$ cat src/rtl/pipe_stall_ctrl_if.sv
// rtl/pipe_stall_ctrl_if.sv - Pipeline stall/flush control bundle between CPU datapath and sequencer.
// master: datapath side (drives hazards/memory handshake); slave: the sequencer.
interface pipe_stall_ctrl_if #(
  parameter int CNT_W = 32
);
  logic             start_i;
  logic             hazard_i;
  logic             branch_i;
  logic             mem_req_i;
  logic             mem_ack_i;

  logic             pc_write_o;
  logic             ifid_write_o;
  logic             ifid_flush_o;
  logic             bubble_o;
  logic             mem_stall_o;
  logic [1:0]       state_o;
  logic             err_o;
  logic [CNT_W-1:0] stall_cnt_o;
  logic [CNT_W-1:0] bubble_cnt_o;
  logic [CNT_W-1:0] flush_cnt_o;

  modport master (
    output start_i, hazard_i, branch_i, mem_req_i, mem_ack_i,
    input  pc_write_o, ifid_write_o, ifid_flush_o, bubble_o, mem_stall_o,
    input  state_o, err_o, stall_cnt_o, bubble_cnt_o, flush_cnt_o
  );

  modport slave (
    input  start_i, hazard_i, branch_i, mem_req_i, mem_ack_i,
    output pc_write_o, ifid_write_o, ifid_flush_o, bubble_o, mem_stall_o,
    output state_o, err_o, stall_cnt_o, bubble_cnt_o, flush_cnt_o
  );
endinterface

$ cat src/rtl/pipe_stall_ctrl.sv
// rtl/pipe_stall_ctrl.sv - Stall/flush sequencer for the 5-stage pipeline with stall statistics and memory watchdog.
// Control outputs are combinational from state and inputs so a memory ack releases the pipeline in the same cycle.
module pipe_stall_ctrl #(
  parameter int TIMEOUT = 64,
  parameter int CNT_W   = 32
) (
  input  logic              clk,
  input  logic              rst,
  pipe_stall_ctrl_if.slave  bus
);

  localparam int WAIT_W = $clog2(TIMEOUT + 1);

  typedef enum logic [1:0] {
    S_IDLE     = 2'd0,
    S_RUN      = 2'd1,
    S_MEM_WAIT = 2'd2,
    S_ERROR    = 2'd3
  } state_e;

  state_e              state_q, state_d;
  logic [WAIT_W-1:0]   wait_q, wait_d;
  logic [WAIT_W-1:0]   wait_inc;
  logic                err_q, err_d;
  logic [CNT_W-1:0]    stall_cnt_q, stall_cnt_d;
  logic [CNT_W-1:0]    bubble_cnt_q, bubble_cnt_d;
  logic [CNT_W-1:0]    flush_cnt_q, flush_cnt_d;

  logic mstall;
  logic active;
  logic pc_write, ifid_write, ifid_flush, bubble, mem_stall;

  assign mstall   = bus.mem_req_i & ~bus.mem_ack_i;
  assign active   = (state_q == S_RUN) || (state_q == S_MEM_WAIT);
  assign wait_inc = wait_q + WAIT_W'(1);

  always_comb begin
    state_d    = state_q;
    wait_d     = wait_q;
    err_d      = err_q;
    pc_write   = 1'b0;
    ifid_write = 1'b0;
    ifid_flush = 1'b0;
    bubble     = 1'b0;
    mem_stall  = 1'b0;

    case (state_q)
      S_IDLE: begin
        if (bus.start_i) begin
          state_d = S_RUN;
        end
      end

      S_RUN, S_MEM_WAIT: begin
        if (mstall) begin
          // Memory freeze dominates; hazard/branch re-present after release.
          mem_stall = 1'b1;
          if (state_q == S_RUN) begin
            state_d = S_MEM_WAIT;
            wait_d  = '0;
          end else begin
            wait_d = wait_inc;
            if (wait_inc >= WAIT_W'(TIMEOUT)) begin
              state_d = S_ERROR;
              err_d   = 1'b1;
            end
          end
        end else begin
          if (state_q == S_MEM_WAIT) begin
            state_d = S_RUN;
          end
          if (bus.hazard_i) begin
            // Branch operands are not valid yet during a load-use stall, so no flush.
            bubble = 1'b1;
          end else if (bus.branch_i) begin
            pc_write   = 1'b1;
            ifid_write = 1'b1;
            ifid_flush = 1'b1;
          end else begin
            pc_write   = 1'b1;
            ifid_write = 1'b1;
          end
        end
      end

      S_ERROR: begin
        mem_stall = 1'b1;
      end

      default: begin
        state_d = S_IDLE;
      end
    endcase
  end

  always_comb begin
    stall_cnt_d  = stall_cnt_q;
    bubble_cnt_d = bubble_cnt_q;
    flush_cnt_d  = flush_cnt_q;
    // The ERROR-state hold is not a memory stall and is kept out of the statistics.
    if (mem_stall && active) begin
      stall_cnt_d = stall_cnt_q + CNT_W'(1);
    end
    if (bubble) begin
      bubble_cnt_d = bubble_cnt_q + CNT_W'(1);
    end
    if (ifid_flush) begin
      flush_cnt_d = flush_cnt_q + CNT_W'(1);
    end
  end

  always_ff @(posedge clk) begin
    if (rst) begin
      state_q      <= S_IDLE;
      wait_q       <= '0;
      err_q        <= 1'b0;
      stall_cnt_q  <= '0;
      bubble_cnt_q <= '0;
      flush_cnt_q  <= '0;
    end else begin
      state_q      <= state_d;
      wait_q       <= wait_d;
      err_q        <= err_d;
      stall_cnt_q  <= stall_cnt_d;
      bubble_cnt_q <= bubble_cnt_d;
      flush_cnt_q  <= flush_cnt_d;
    end
  end

  assign bus.pc_write_o   = pc_write;
  assign bus.ifid_write_o = ifid_write;
  assign bus.ifid_flush_o = ifid_flush;
  assign bus.bubble_o     = bubble;
  assign bus.mem_stall_o  = mem_stall;
  assign bus.state_o      = state_q;
  assign bus.err_o        = err_q;
  assign bus.stall_cnt_o  = stall_cnt_q;
  assign bus.bubble_cnt_o = bubble_cnt_q;
  assign bus.flush_cnt_o  = flush_cnt_q;

endmodule

$ cat src/flat_wrapper.sv
// flat-port wrapper written by rule: the top's interface ports become plain ports
module pipe_stall_ctrl_flat 
#(
  parameter int TIMEOUT = 64,
  parameter int CNT_W   = 32
)
  (clk, rst, bus_start_i, bus_hazard_i, bus_branch_i, bus_mem_req_i, bus_mem_ack_i, bus_pc_write_o, bus_ifid_write_o, bus_ifid_flush_o, bus_bubble_o, bus_mem_stall_o, bus_state_o, bus_err_o, bus_stall_cnt_o, bus_bubble_cnt_o, bus_flush_cnt_o);
  pipe_stall_ctrl_if #(.CNT_W(CNT_W)) bus_i ();
  input  logic clk;
  input  logic rst;
  input wire logic [$bits(bus_i.start_i)-1:0] bus_start_i;
  input wire logic [$bits(bus_i.hazard_i)-1:0] bus_hazard_i;
  input wire logic [$bits(bus_i.branch_i)-1:0] bus_branch_i;
  input wire logic [$bits(bus_i.mem_req_i)-1:0] bus_mem_req_i;
  input wire logic [$bits(bus_i.mem_ack_i)-1:0] bus_mem_ack_i;
  output wire logic [$bits(bus_i.pc_write_o)-1:0] bus_pc_write_o;
  output wire logic [$bits(bus_i.ifid_write_o)-1:0] bus_ifid_write_o;
  output wire logic [$bits(bus_i.ifid_flush_o)-1:0] bus_ifid_flush_o;
  output wire logic [$bits(bus_i.bubble_o)-1:0] bus_bubble_o;
  output wire logic [$bits(bus_i.mem_stall_o)-1:0] bus_mem_stall_o;
  output wire logic [$bits(bus_i.state_o)-1:0] bus_state_o;
  output wire logic [$bits(bus_i.err_o)-1:0] bus_err_o;
  output wire logic [$bits(bus_i.stall_cnt_o)-1:0] bus_stall_cnt_o;
  output wire logic [$bits(bus_i.bubble_cnt_o)-1:0] bus_bubble_cnt_o;
  output wire logic [$bits(bus_i.flush_cnt_o)-1:0] bus_flush_cnt_o;
  assign bus_i.start_i = bus_start_i;
  assign bus_i.hazard_i = bus_hazard_i;
  assign bus_i.branch_i = bus_branch_i;
  assign bus_i.mem_req_i = bus_mem_req_i;
  assign bus_i.mem_ack_i = bus_mem_ack_i;
  assign bus_pc_write_o = bus_i.pc_write_o;
  assign bus_ifid_write_o = bus_i.ifid_write_o;
  assign bus_ifid_flush_o = bus_i.ifid_flush_o;
  assign bus_bubble_o = bus_i.bubble_o;
  assign bus_mem_stall_o = bus_i.mem_stall_o;
  assign bus_state_o = bus_i.state_o;
  assign bus_err_o = bus_i.err_o;
  assign bus_stall_cnt_o = bus_i.stall_cnt_o;
  assign bus_bubble_cnt_o = bus_i.bubble_cnt_o;
  assign bus_flush_cnt_o = bus_i.flush_cnt_o;
  pipe_stall_ctrl #(.TIMEOUT(TIMEOUT), .CNT_W(CNT_W)) u_core (.clk(clk), .rst(rst), .bus(bus_i));
endmodule
$ cat config.mk
export PLATFORM = asap7
export DESIGN_NAME = pipe_stall_ctrl_flat
export DESIGN_NICKNAME = d
export VERILOG_FILES = /design/src/rtl/pipe_stall_ctrl_if.sv /design/src/rtl/pipe_stall_ctrl.sv /design/src/flat_wrapper.sv
export SDC_FILE = /design/constraint.sdc
export NUM_CORES = 1
export LEC_CHECK = 0
export BUFFER_PORTS_ARGS = -buffer_cell BUFx2_ASAP7_75t_R
export CAP_MARGIN = 5
export CORE_MARGIN = 1
export CORE_UTILIZATION = 25
export CORNER = TC
export DETAILED_ROUTE_END_ITERATION = 8
export SYNTH_ARGS = -nofsm -noshare
export SYNTH_HDL_FRONTEND = slang
export SYNTH_SLANG_ARGS = --single-unit
$ cat constraint.sdc
# times in ps, capacitances in fF
create_clock -name clk -period 480 [get_ports clk]
set_clock_uncertainty 20 [all_clocks]
set_input_delay 48 -clock clk [delete_from_list [all_inputs] [get_ports clk]]
set_output_delay 48 -clock clk [all_outputs]
set_load 1 [all_outputs]
# Word level (Yosys, flattened, before mapping)
# Cells that the tools add are included.
# op_classes
addsub	4
order_cmp	1
n_eq_ne	6
muxes	19
bitwise_logic	3
n_reduce_logical	8
# op_table
operator	n
32-bit by 1-bit adder with 32-bit output (second input constant)	3
1-bit 2-to-1 mux	11
2-bit 2-to-1 mux	5
4-bit AND reduction	2
7-bit by 1-bit adder with 7-bit output (second input constant)	1
7-bit >= comparator (second input constant)	1
7-bit 2-to-1 mux	1
2-bit equality test (second input constant)	2
4-bit inequality test (second input constant)	1
2-bit one-hot mux with 2 select lines	1
3-bit by 1-bit inequality test with 1-bit output (second input constant)	1
2-bit by 1-bit equality test with 1-bit output (second input constant)	1
2-bit zero test	1
2-bit inequality test (second input constant)	1
1-bit inverter	2
1-bit one-hot mux with 2 select lines	1
2-bit AND reduction	1
2-bit nonzero test	1
2-bit OR reduction	1
1-bit AND	1
1-bit logical AND	1
1-bit logical OR	1
# totals
regBits	106
in_bits	7
output_inout_bits	104

# Depth between registers and ports, before layout
# Gate-level depths: netlist of run 1.
# depth
depth_word	6
mapped_depth	8
mapped_depth_nobuf	5

# Least setup slack after synthesis of run 1
# No wires, ideal clock.
# synth_path
path_type	reg-to-reg
start	reg u_core.bubble_cnt_q[2], in the netlist u_core.bus.bubble_cnt_o[2]
end	reg u_core.bubble_cnt_q[31], in the netlist u_core.bus.bubble_cnt_o[31]
setup_time_ps	21.5
t_arrival_ps	303.6
slack_ps	134.9
path_stages_with_launch	7
n_path_buf	1
synth_period_minus_slack_ps	345.1
cell_sequence	DFFHQNx1 -> OR5x1 -> OR5x1 -> BUFx6f -> OR4x2 -> OR3x1 -> AOI21x1
# synth_between
elab_chain_cells	1
# synth_rtl
element	line_no	source
start, declared	pipe_stall_ctrl.sv:26	logic [CNT_W-1:0] bubble_cnt_q, bubble_cnt_d;
start signal, assigned	pipe_stall_ctrl.sv:125	bubble_cnt_q <= bubble_cnt_d;
32-bit by 1-bit adder with 32-bit output	pipe_stall_ctrl.sv:105	bubble_cnt_d = bubble_cnt_q + CNT_W'(1);
# Every way passes these cells.
# A chain may end at the register's enable or synchronous reset.

# Worst setup path in the final report of run 1
# layout_path
start	reg u_core.state_q[0], in the netlist u_core.bus.state_o[0]
end	out bus_bubble_o
# layout_between
elab_chain_cells	3
# layout_rtl
element	line_no	source
start, declared	pipe_stall_ctrl.sv:21	state_e state_q, state_d;
start signal, assigned	pipe_stall_ctrl.sv:121	state_q <= state_d;
2-bit equality test / 2-bit by 1-bit equality test with 1-bit output (equally long branches)	pipe_stall_ctrl.sv:47	case (state_q)
2-bit OR reduction (*)	pipe_stall_ctrl.sv:47	
1-bit 2-to-1 mux (*)	pipe_stall_ctrl.sv:47	
end, declared	flat_wrapper.sv:19	output wire logic [$bits(bus_i.bubble_o)-1:0] bus_bubble_o;
# Mark *: on every way between the ends. The rest lies on a longest branch, timed or not.

==> results.cfg, run 1 <==
[status]
status = complete, no violations

[layout]
fin_cells = 896
num_antenna_cells = 0
multi_input_area_um2 = 44.3
drive_gt1_frac = 0.343
fin_nets = 766
design_area_um2 = 94.1
fillCellCount = 1516
mostFrequentLayoutCells = BUFx2, INVx1, DFFHQNx1, OR3x1, OR4x1
mostFrequentLayoutCell = BUFx2
register_area_um2 = 30.9
area_growth_pct = 14.1

[die]
core_area_um2 = 322
fp.dieH_um = 20.2
die_area_um2 = 407
initial_utilization = 0.256
rows = 66
fp.dieW_um = 20.2
io-pin-count = 111

[timing]
hold_violations = 0
min_period_ps = 416
setup_ws_ps = 64.3
rsz0062_at_grt = no
fin_crit_sh = 0.866
drv_slew = 0
setup_tns_ps = 0
worstMarginPinSlew_ps = 125
max_freq_mhz = 2410
maxSlewHeadroom = 0.609
setup_viol = 0

[synth]
postSynthCellCount = 663
avgSynthCellArea_um2 = 0.124
synth_cell_types = 32
syn_nets = 670
syn_area_um2 = 82.5
ys_warn_count = 1
synthFlopType = DFFHQNx1
ys_seq_elements = 106
async_flop_share = 0
yosysSeqAreaShare = 0.375

[power]
peakVddDrop_v = 0.00131
p_clk_frac = 0.338
p_leak_nw = 90.2
share_comb_of_total_power = 0.046
p_switching_uw = 101
power_frac_seq = 0.616
p_sw_frac = 0.238
p_per_area_mw_per_mm2 = 4520
p_int_uw = 324

[critical_path]
cp-end-kind = output pin
worstSetupStartpointType = flop
crit_path_max_fanout = 27
worstPathRequired_ps = 412
crit_type = flop to output pin
critPathArrivalTime_ps = 348

[hold_path]
min_path_type = primary input to flop

[placement]
place_hpwl_um = 1320
portBuffers = 110
place.gp.congestion = 0.522
place_ws_ps = 99.7
numPlacedInstances = 878
placed_area_um2 = 92.3

[route]
ant_nets = 0
first_pass_iters = 4
vias = 6046
finalWirelength_um = 1770
drc = 0
wl_per_cell_um = 1.98
drtIter0Drc = 192
drt-vias-per-instance = 6.75

[global_route]
track_usage = 0.0534
grt_pass1_vias = 5646
grt_max_degree = 68
grt_overflow = 0
grt_pass1_wl_um = 2800

[job]
cap_violations = 0

[clock_network]
cts_tree = done
cts_sinks = 106
clockBufferDepth = 2
clk_latency_ps = 69
cts-root-buf = BUFx4
cts.reportedPaths.clkPinSlew_ps = 30
htree_levels = 3
cts_made_buffers = 9
## kinds of logic (layout without fill, tap and decap cells)
group,Yosys count,in the layout,synth area share
compound gates,77,77,0.113
xor+xnor,38,38,0.0741
buf+inv,140,241,0.0879
flops,106,106,0.375
simple gates,302,302,0.350
## layer usage
layer | wire length, um | track usage
M2 | 737 | 0.121
M3 | 848 | 0.105
M4 | 130 | 0.0190
M5 | 55 | 0.0159
M6 | 0 | 0
M7 | 0 | 0
## worst max-delay path, stage by stage (launching register included)
cell and delay, ps:
DFFHQNx1 89, XNOR2x1 40, AO211x2 68, INVx1 35
BUFx2 30
## per-stage QoR
step	utilization	hold slack (ps)	total power, mW
6_report	0.292	6.52	0.426
2_1_floorplan	-	32.2	0.289
3_5_place_dp	0.286	36.3	0.294
5_1_grt	0.292	3.02	0.439
3_3_place_gp	0.286	34.3	0.294
4_1_cts	0.292	5.22	0.430
## layout make-up
cell class | count | share of cell area
clock buffer | 15 | 0.0167
clock inverter | 1 | 0.000774
inverter | 108 | 0.0505
multi-input combinational | 417 | 0.471
sequential | 106 | 0.328
tap | 132 | 0.0409
timing repair buffer | 117 | 0.0920
## repair_timing
item	CTS	global route
setup buffers	0	0
resized for setup	0	0
endpoints found under the hold margin	1	0
hold buffers	2	0
## power groups by stage
stage	logic (mW)	registers [mW]	clock network, mW
2_1_floorplan	0.0160	0.273	0
3_3_place_gp	0.0197	0.274	0
3_5_place_dp	0.0197	0.274	0
4_1_cts	0.0200	0.262	0.148
5_1_grt	0.0209	0.262	0.156
6_report	0.0195	0.262	0.144
## flip-flops by register name, summed over array words and instances, names as in the netlist
name and count:
u_core.bus.bubble_cnt_o 32, u_core.bus.flush_cnt_o 32, u_core.bus.stall_cnt_o 32, u_core.wait_q 7, u_core.bus.state_o 2, u_core.bus.err_o 1
## cell usage after synthesis, types with 2 or more instances
cell,instances,share of area
OR3x2,2,0.0025
OA211x2,9,0.013
NOR2x1,12,0.013
XOR2x2,2,0.0039
DFFHQNx1,106,0.37
AO31x2,2,0.0057
AOI21x1,5,0.0071
BUFx2,26,0.023
OR4x1,53,0.066
AND2x2,38,0.040
AO21x1,9,0.0095
OR2x2,24,0.025
OA21x2,8,0.0099
AND3x1,46,0.049
BUFx3,4,0.0042
INVx1,107,0.057
AND4x1,3,0.0037
OA31x2,4,0.011
XNOR2x2,35,0.068
NOR3x1,8,0.016
OR5x1,30,0.042
NAND2x1,19,0.020
OAI21x1,39,0.055
OR3x1,62,0.066
AND5x1,3,0.0042
## path summary, 6_finish.rpt
kind / from / endpoint / slack, ps / cells past startpoint
worst max-delay path: u_core.bus.state_o[0]$_SDFFE_PP0P_ / bus_bubble_o / 64 / 4
worst min-delay path: rst / u_core.bus.bubble_cnt_o[31]$_SDFFE_PP0P_ / 7 / 3
worst max register to register: u_core.bus.state_o[0]$_SDFFE_PP0P_ / u_core.bus.stall_cnt_o[6]$_SDFFE_PP0P_ / 95 / 5
worst min register to register: u_core.bus.err_o$_SDFFE_PP0P_ / u_core.bus.err_o$_SDFFE_PP0P_ / 35 / 1
No activity file was read; power rests on OpenSTA's default activity.
==> inputs of run 2 (changes only) <==
Settings changed: PLACE_DENSITY from default to 0.48.
==> results.cfg, run 2 (synthesized netlist as in run 1, its figures left out) <==
[status]
status = complete, no violations

[timing]
setup_tns_ps = 0
maxSlewHeadroom = 0.473
rsz0062_at_grt = no
drv_slew = 0
max_freq_mhz = 2390
hold_violations = 0
fin_crit_sh = 0.871
worstMarginPinSlew_ps = 169
min_period_ps = 418
setup_viol = 0
setup_ws_ps = 62.1

[route]
ant_nets = 0
first_pass_iters = 4
finalWirelength_um = 1840
drt-vias-per-instance = 6.73
wl_per_cell_um = 2.05
drtIter0Drc = 87
drc = 0
vias = 6024

[critical_path]
critPathArrivalTime_ps = 350
cp_cell_sequence = XNOR2x1 > AO211x2 > INVx1 > BUFx2
crit_family = flip-flops
slowest_stage = DFFHQNx1
crit_path_start = u_core.bus.state_o[0]$_SDFFE_PP0P_
regToRegSetupSlack_ps = 87
crit_buf_inv = 2
r2r_start = u_core.bus.state_o[0]$_SDFFE_PP0P_
worstPathRequired_ps = 412
worstSetupStartpointType = flop
crit_type = flop to output pin
crit_path_max_fanout = 27
critical-path-max-stage-delay_ps = 90
cp-end-kind = output pin

[clock_network]
cts_hold_buf = 3
cts_tree = done
cts.reportedPaths.clkPinSlew_ps = 33
cts_sinks = 106
postCtsSetupRepairBufs = 0
cts_made_buffers = 9
cts-root-buf = BUFx4
clk_latency_ps = 70
htree_levels = 3
clockBufferDepth = 2
ctsResizeCount = 0

[layout]
fin_nets = 765
area_growth_pct = 14.9
num_antenna_cells = 0
drive_gt1_frac = 0.342
mostFrequentLayoutCells = BUFx2, INVx1, DFFHQNx1, OR3x1, OR4x1
mostFrequentLayoutCell = BUFx2

[die]
initial_utilization = 0.256
io-pin-count = 111
core_area_um2 = 322
fp.dieH_um = 20.2
rows = 66
die_area_um2 = 407
fp.dieW_um = 20.2

[global_route]
grt_pass1_wl_um = 2900
grt_pass1_vias = 5757
grt_overflow = 0
grt_max_degree = 73
track_usage = 0.0549

[power]
p_per_area_mw_per_mm2 = 4920
p_leak_nw = 91.3
peakVddDrop_v = 0.00231

[placement]
portBuffers = 110
place_hpwl_um = 1350
place.gp.congestion = 0.516
place_ws_ps = 88.0

[hold_path]
min_path_type = primary input to flop
hp-start = rst

[job]
cap_violations = 0
run 2: final timing paths:
| path | cells past startpoint | to |
|---|---|---|
| setup / recovery | 4 | bus_bubble_o |
| hold / removal | 3 | u_core.bus.stall_cnt_o[30]$_SDFFE_PP0P_ |
| setup reg to reg | 5 | u_core.bus.stall_cnt_o[6]$_SDFFE_PP0P_ |
| hold reg to reg | 1 | u_core.bus.err_o$_SDFFE_PP0P_ |
run 2: per-stage QoR:
| stage | total power, mW | area, um^2 | hold WS [ps] | utilization | std cells |
|---|---|---|---|---|---|
| floorplan | 0.289 | 82.5 | 32.2 | - | 663 |
| global placement | 0.293 | 92.2 | 34.4 | 0.286 | 876 |
| detailed placement | 0.293 | 92.2 | 36.4 | 0.286 | 876 |
| CTS | 0.471 | 94.7 | 12.3 | 0.294 | 895 |
| global route | 0.479 | 94.7 | 11.2 | 0.294 | 895 |
| finish | 0.466 | 94.7 | 13.3 | 0.294 | 895 |
run 2: layout make-up:
| cell class | count | area (um^2) |
|---|---|---|
| clock inverter | 3 | 0.277 |
| multi-input combinational | 417 | 44.3 |
| fill | 1554 | 228 |
| inverter | 108 | 4.75 |
| sequential | 106 | 30.9 |
| timing repair buffer | 116 | 8.56 |
| clock buffer | 13 | 2.07 |
| tap | 132 | 3.85 |
run 2: power by group:
| part | total (mW) | switching, mW | internal [mW] | leakage (nW) |
|---|---|---|---|---|
| combinational | 0.0192 | 0.0130 | 0.00613 | 64.9 |
| sequential | 0.262 | 0.00184 | 0.260 | 23.2 |
| clock | 0.185 | 0.0950 | 0.0896 | 3.21 |
| total | 0.466 | 0.110 | 0.356 | 91.3 |
run 2: layer usage:
layer | track usage | up-vias | wire (um)
M6 | 0 | 0 | 0
M3 | 0.111 | 236 | 868
M7 | 0 | - | 0
M2 | 0.124 | 3259 | 810
M1 | - | 2465 | -
M5 | 0.0131 | 0 | 50
M4 | 0.0197 | 64 | 110
run 2: tightest hold or removal path: cells and delay by family:
family | cells | cell delay [ps]
AOI/OAI and AO/OA | 1 | 16
buffers and inverters | 2 | 55
==> inputs of run 3 (changes only) <==
Settings changed: CTS_BUF_LIST from default to BUFx2_ASAP7_75t_R.
==> results.cfg, run 3 (synthesized netlist as in run 1, its figures left out) <==
[layout]
fin_nets = 769
mostFrequentLayoutCell = BUFx2
num_antenna_cells = 0
area_growth_pct = 13.9
drive_gt1_frac = 0.346
mostFrequentLayoutCells = BUFx2, INVx1, DFFHQNx1, OR3x1, OR4x1
design_area_um2 = 93.9
fillCellCount = 1563

[die]
fp.dieW_um = 20.2
die_area_um2 = 407
rows = 66
initial_utilization = 0.256
fp.dieH_um = 20.2
io-pin-count = 111
core_area_um2 = 322

[timing]
rsz0062_at_grt = no
min_period_ps = 428
fin_crit_sh = 0.892
setup_tns_ps = 0
drv_slew = 0
worst_hold_slack_ps = 18.4
worstMarginPinSlew_ps = 168
maxSlewHeadroom = 0.476
max_freq_mhz = 2340
hold_violations = 0
setup_viol = 0

[critical_path]
crit_path_max_fanout = 27
cp-end-kind = output pin
r2r_cells = 5
r2r_end = u_core.bus.stall_cnt_o[6]$_SDFFE_PP0P_
worstPathRequired_ps = 412
regToRegSetupSlack_ps = 83
critPathArrivalTime_ps = 360
crit_type = flop to output pin
r2r_start = u_core.bus.state_o[0]$_SDFFE_PP0P_
worstSetupStartpointType = flop

[power]
share_comb_of_total_power = 0.049
power_uw = 405
p_sw_frac = 0.273
p_leak_nw = 89.6
power_frac_seq = 0.647
p_per_area_mw_per_mm2 = 4310
p_clk_frac = 0.304
peakVddDrop_v = 0.00102
p_switching_uw = 110
p_int_uw = 294

[placement]
place.gp.congestion = 0.516
place_hpwl_um = 1350
placed_area_um2 = 92.2
portBuffers = 110

[route]
m4_length_um = 109
wl_m3_um = 870
first_pass_iters = 4
wl_per_cell_um = 2.05
finalWirelength_um = 1850
ant_nets = 0
vias = 6060
drtIter0Drc = 93
drt-m2-wl_um = 815
drc = 0
drt-vias-per-instance = 6.74

[global_route]
grt_pass1_vias = 5767
grt_pass1_wl_um = 2900
track_usage = 0.0550
grt_max_degree = 73
grt_overflow = 0

[clock_network]
cts-root-buf = BUFx2
cts_made_buffers = 9
htree_levels = 3
postCtsSetupRepairBufs = 0
cts_tree = done
ctsResizeCount = 0
cts_sinks = 106
clockBufferDepth = 2
clk_latency_ps = 78
cts.reportedPaths.clkPinSlew_ps = 58
cts_hold_buf = 4

[hold_path]
hp-start = bus_mem_ack_i
hold_path_end = u_core.bus.stall_cnt_o[0]$_SDFFE_PP0P_
min_path_cells = 5
min_path_type = primary input to flop

[job]
cap_violations = 0

[status]
status = complete, no violations
==> run 3: changes by cell type in the layout (fill, tap and decap cells not counted) <==
| cell | previous run | this run |
|---|---|---|
| INVx4 | 0 | 2 |
| BUFx2 | 114 | 127 |
| INVx2 | 2 | 3 |
| BUFx4 | 9 | 0 |
| BUFx24 | 2 | 0 |
| BUFx10 | 1 | 0 |
==> run 3: layout make-up <==
type | count | area [um^2] | share of cell area
clock buffer | 10 | 0.729 | 0.00776
inverter | 108 | 4.75 | 0.0506
multi-input combinational | 417 | 44.3 | 0.472
timing repair buffer | 120 | 8.85 | 0.0942
tap | 132 | 3.85 | 0.0410
sequential | 106 | 30.9 | 0.329
clock inverter | 6 | 0.510 | 0.00543
==> run 3: how the worst max path moves through the flow <==
stage                                                       start                                        to  depth (start not counted)
after global routing           u_core.bus.state_o[0]$_SDFFE_PP0P_                              bus_bubble_o                          4
after floorplan           u_core.bus.bubble_cnt_o[2]$_SDFFE_PP0P_  u_core.bus.bubble_cnt_o[31]$_SDFFE_PP0P_                          6
after CTS                      u_core.bus.state_o[1]$_SDFFE_PP0P_                              bus_bubble_o                          4
after global placement         u_core.bus.state_o[0]$_SDFFE_PP0P_    u_core.bus.stall_cnt_o[6]$_SDFFE_PP0P_                          5
after detailed placement       u_core.bus.state_o[0]$_SDFFE_PP0P_    u_core.bus.stall_cnt_o[6]$_SDFFE_PP0P_                          5
final                          u_core.bus.state_o[0]$_SDFFE_PP0P_                              bus_bubble_o                          4
==> run 3: power groups by stage <==
| stage | clock (mW) | sequential, mW | combinational [mW] |
|---|---|---|---|
| final | 0.123 | 0.262 | 0.0198 |
| after global routing | 0.134 | 0.262 | 0.0213 |
| after CTS | 0.128 | 0.262 | 0.0199 |
| after detailed placement | 0 | 0.274 | 0.0193 |
| after global placement | 0 | 0.274 | 0.0194 |
| after floorplan | 0 | 0.273 | 0.0160 |
==> run 3: metal layers <==
layer,track usage,part of all wire,vias to the layer above
M1,-,-,2473
M2,0.124,0.44,3297
M3,0.110,0.47,227
M4,0.0197,0.059,63
M5,0.0134,0.027,0
M6,0,0,0
M7,0,0,-
==> run 3: critical path, stage by stage (launching register included) <==
cell and delay (ps):
DFFHQNx1 95, XNOR2x1 40, AO211x2 67, INVx1 35, BUFx2 30
==> run 3: per-stage QoR <==
step	util	setup WS, ps	instances
2_1_floorplan	-	135	663
3_3_place_gp	0.286	88.6	876
3_5_place_dp	0.286	88.0	876
4_1_cts	0.291	48.3	896
5_1_grt	0.291	26.9	899
6_report	0.291	51.9	899
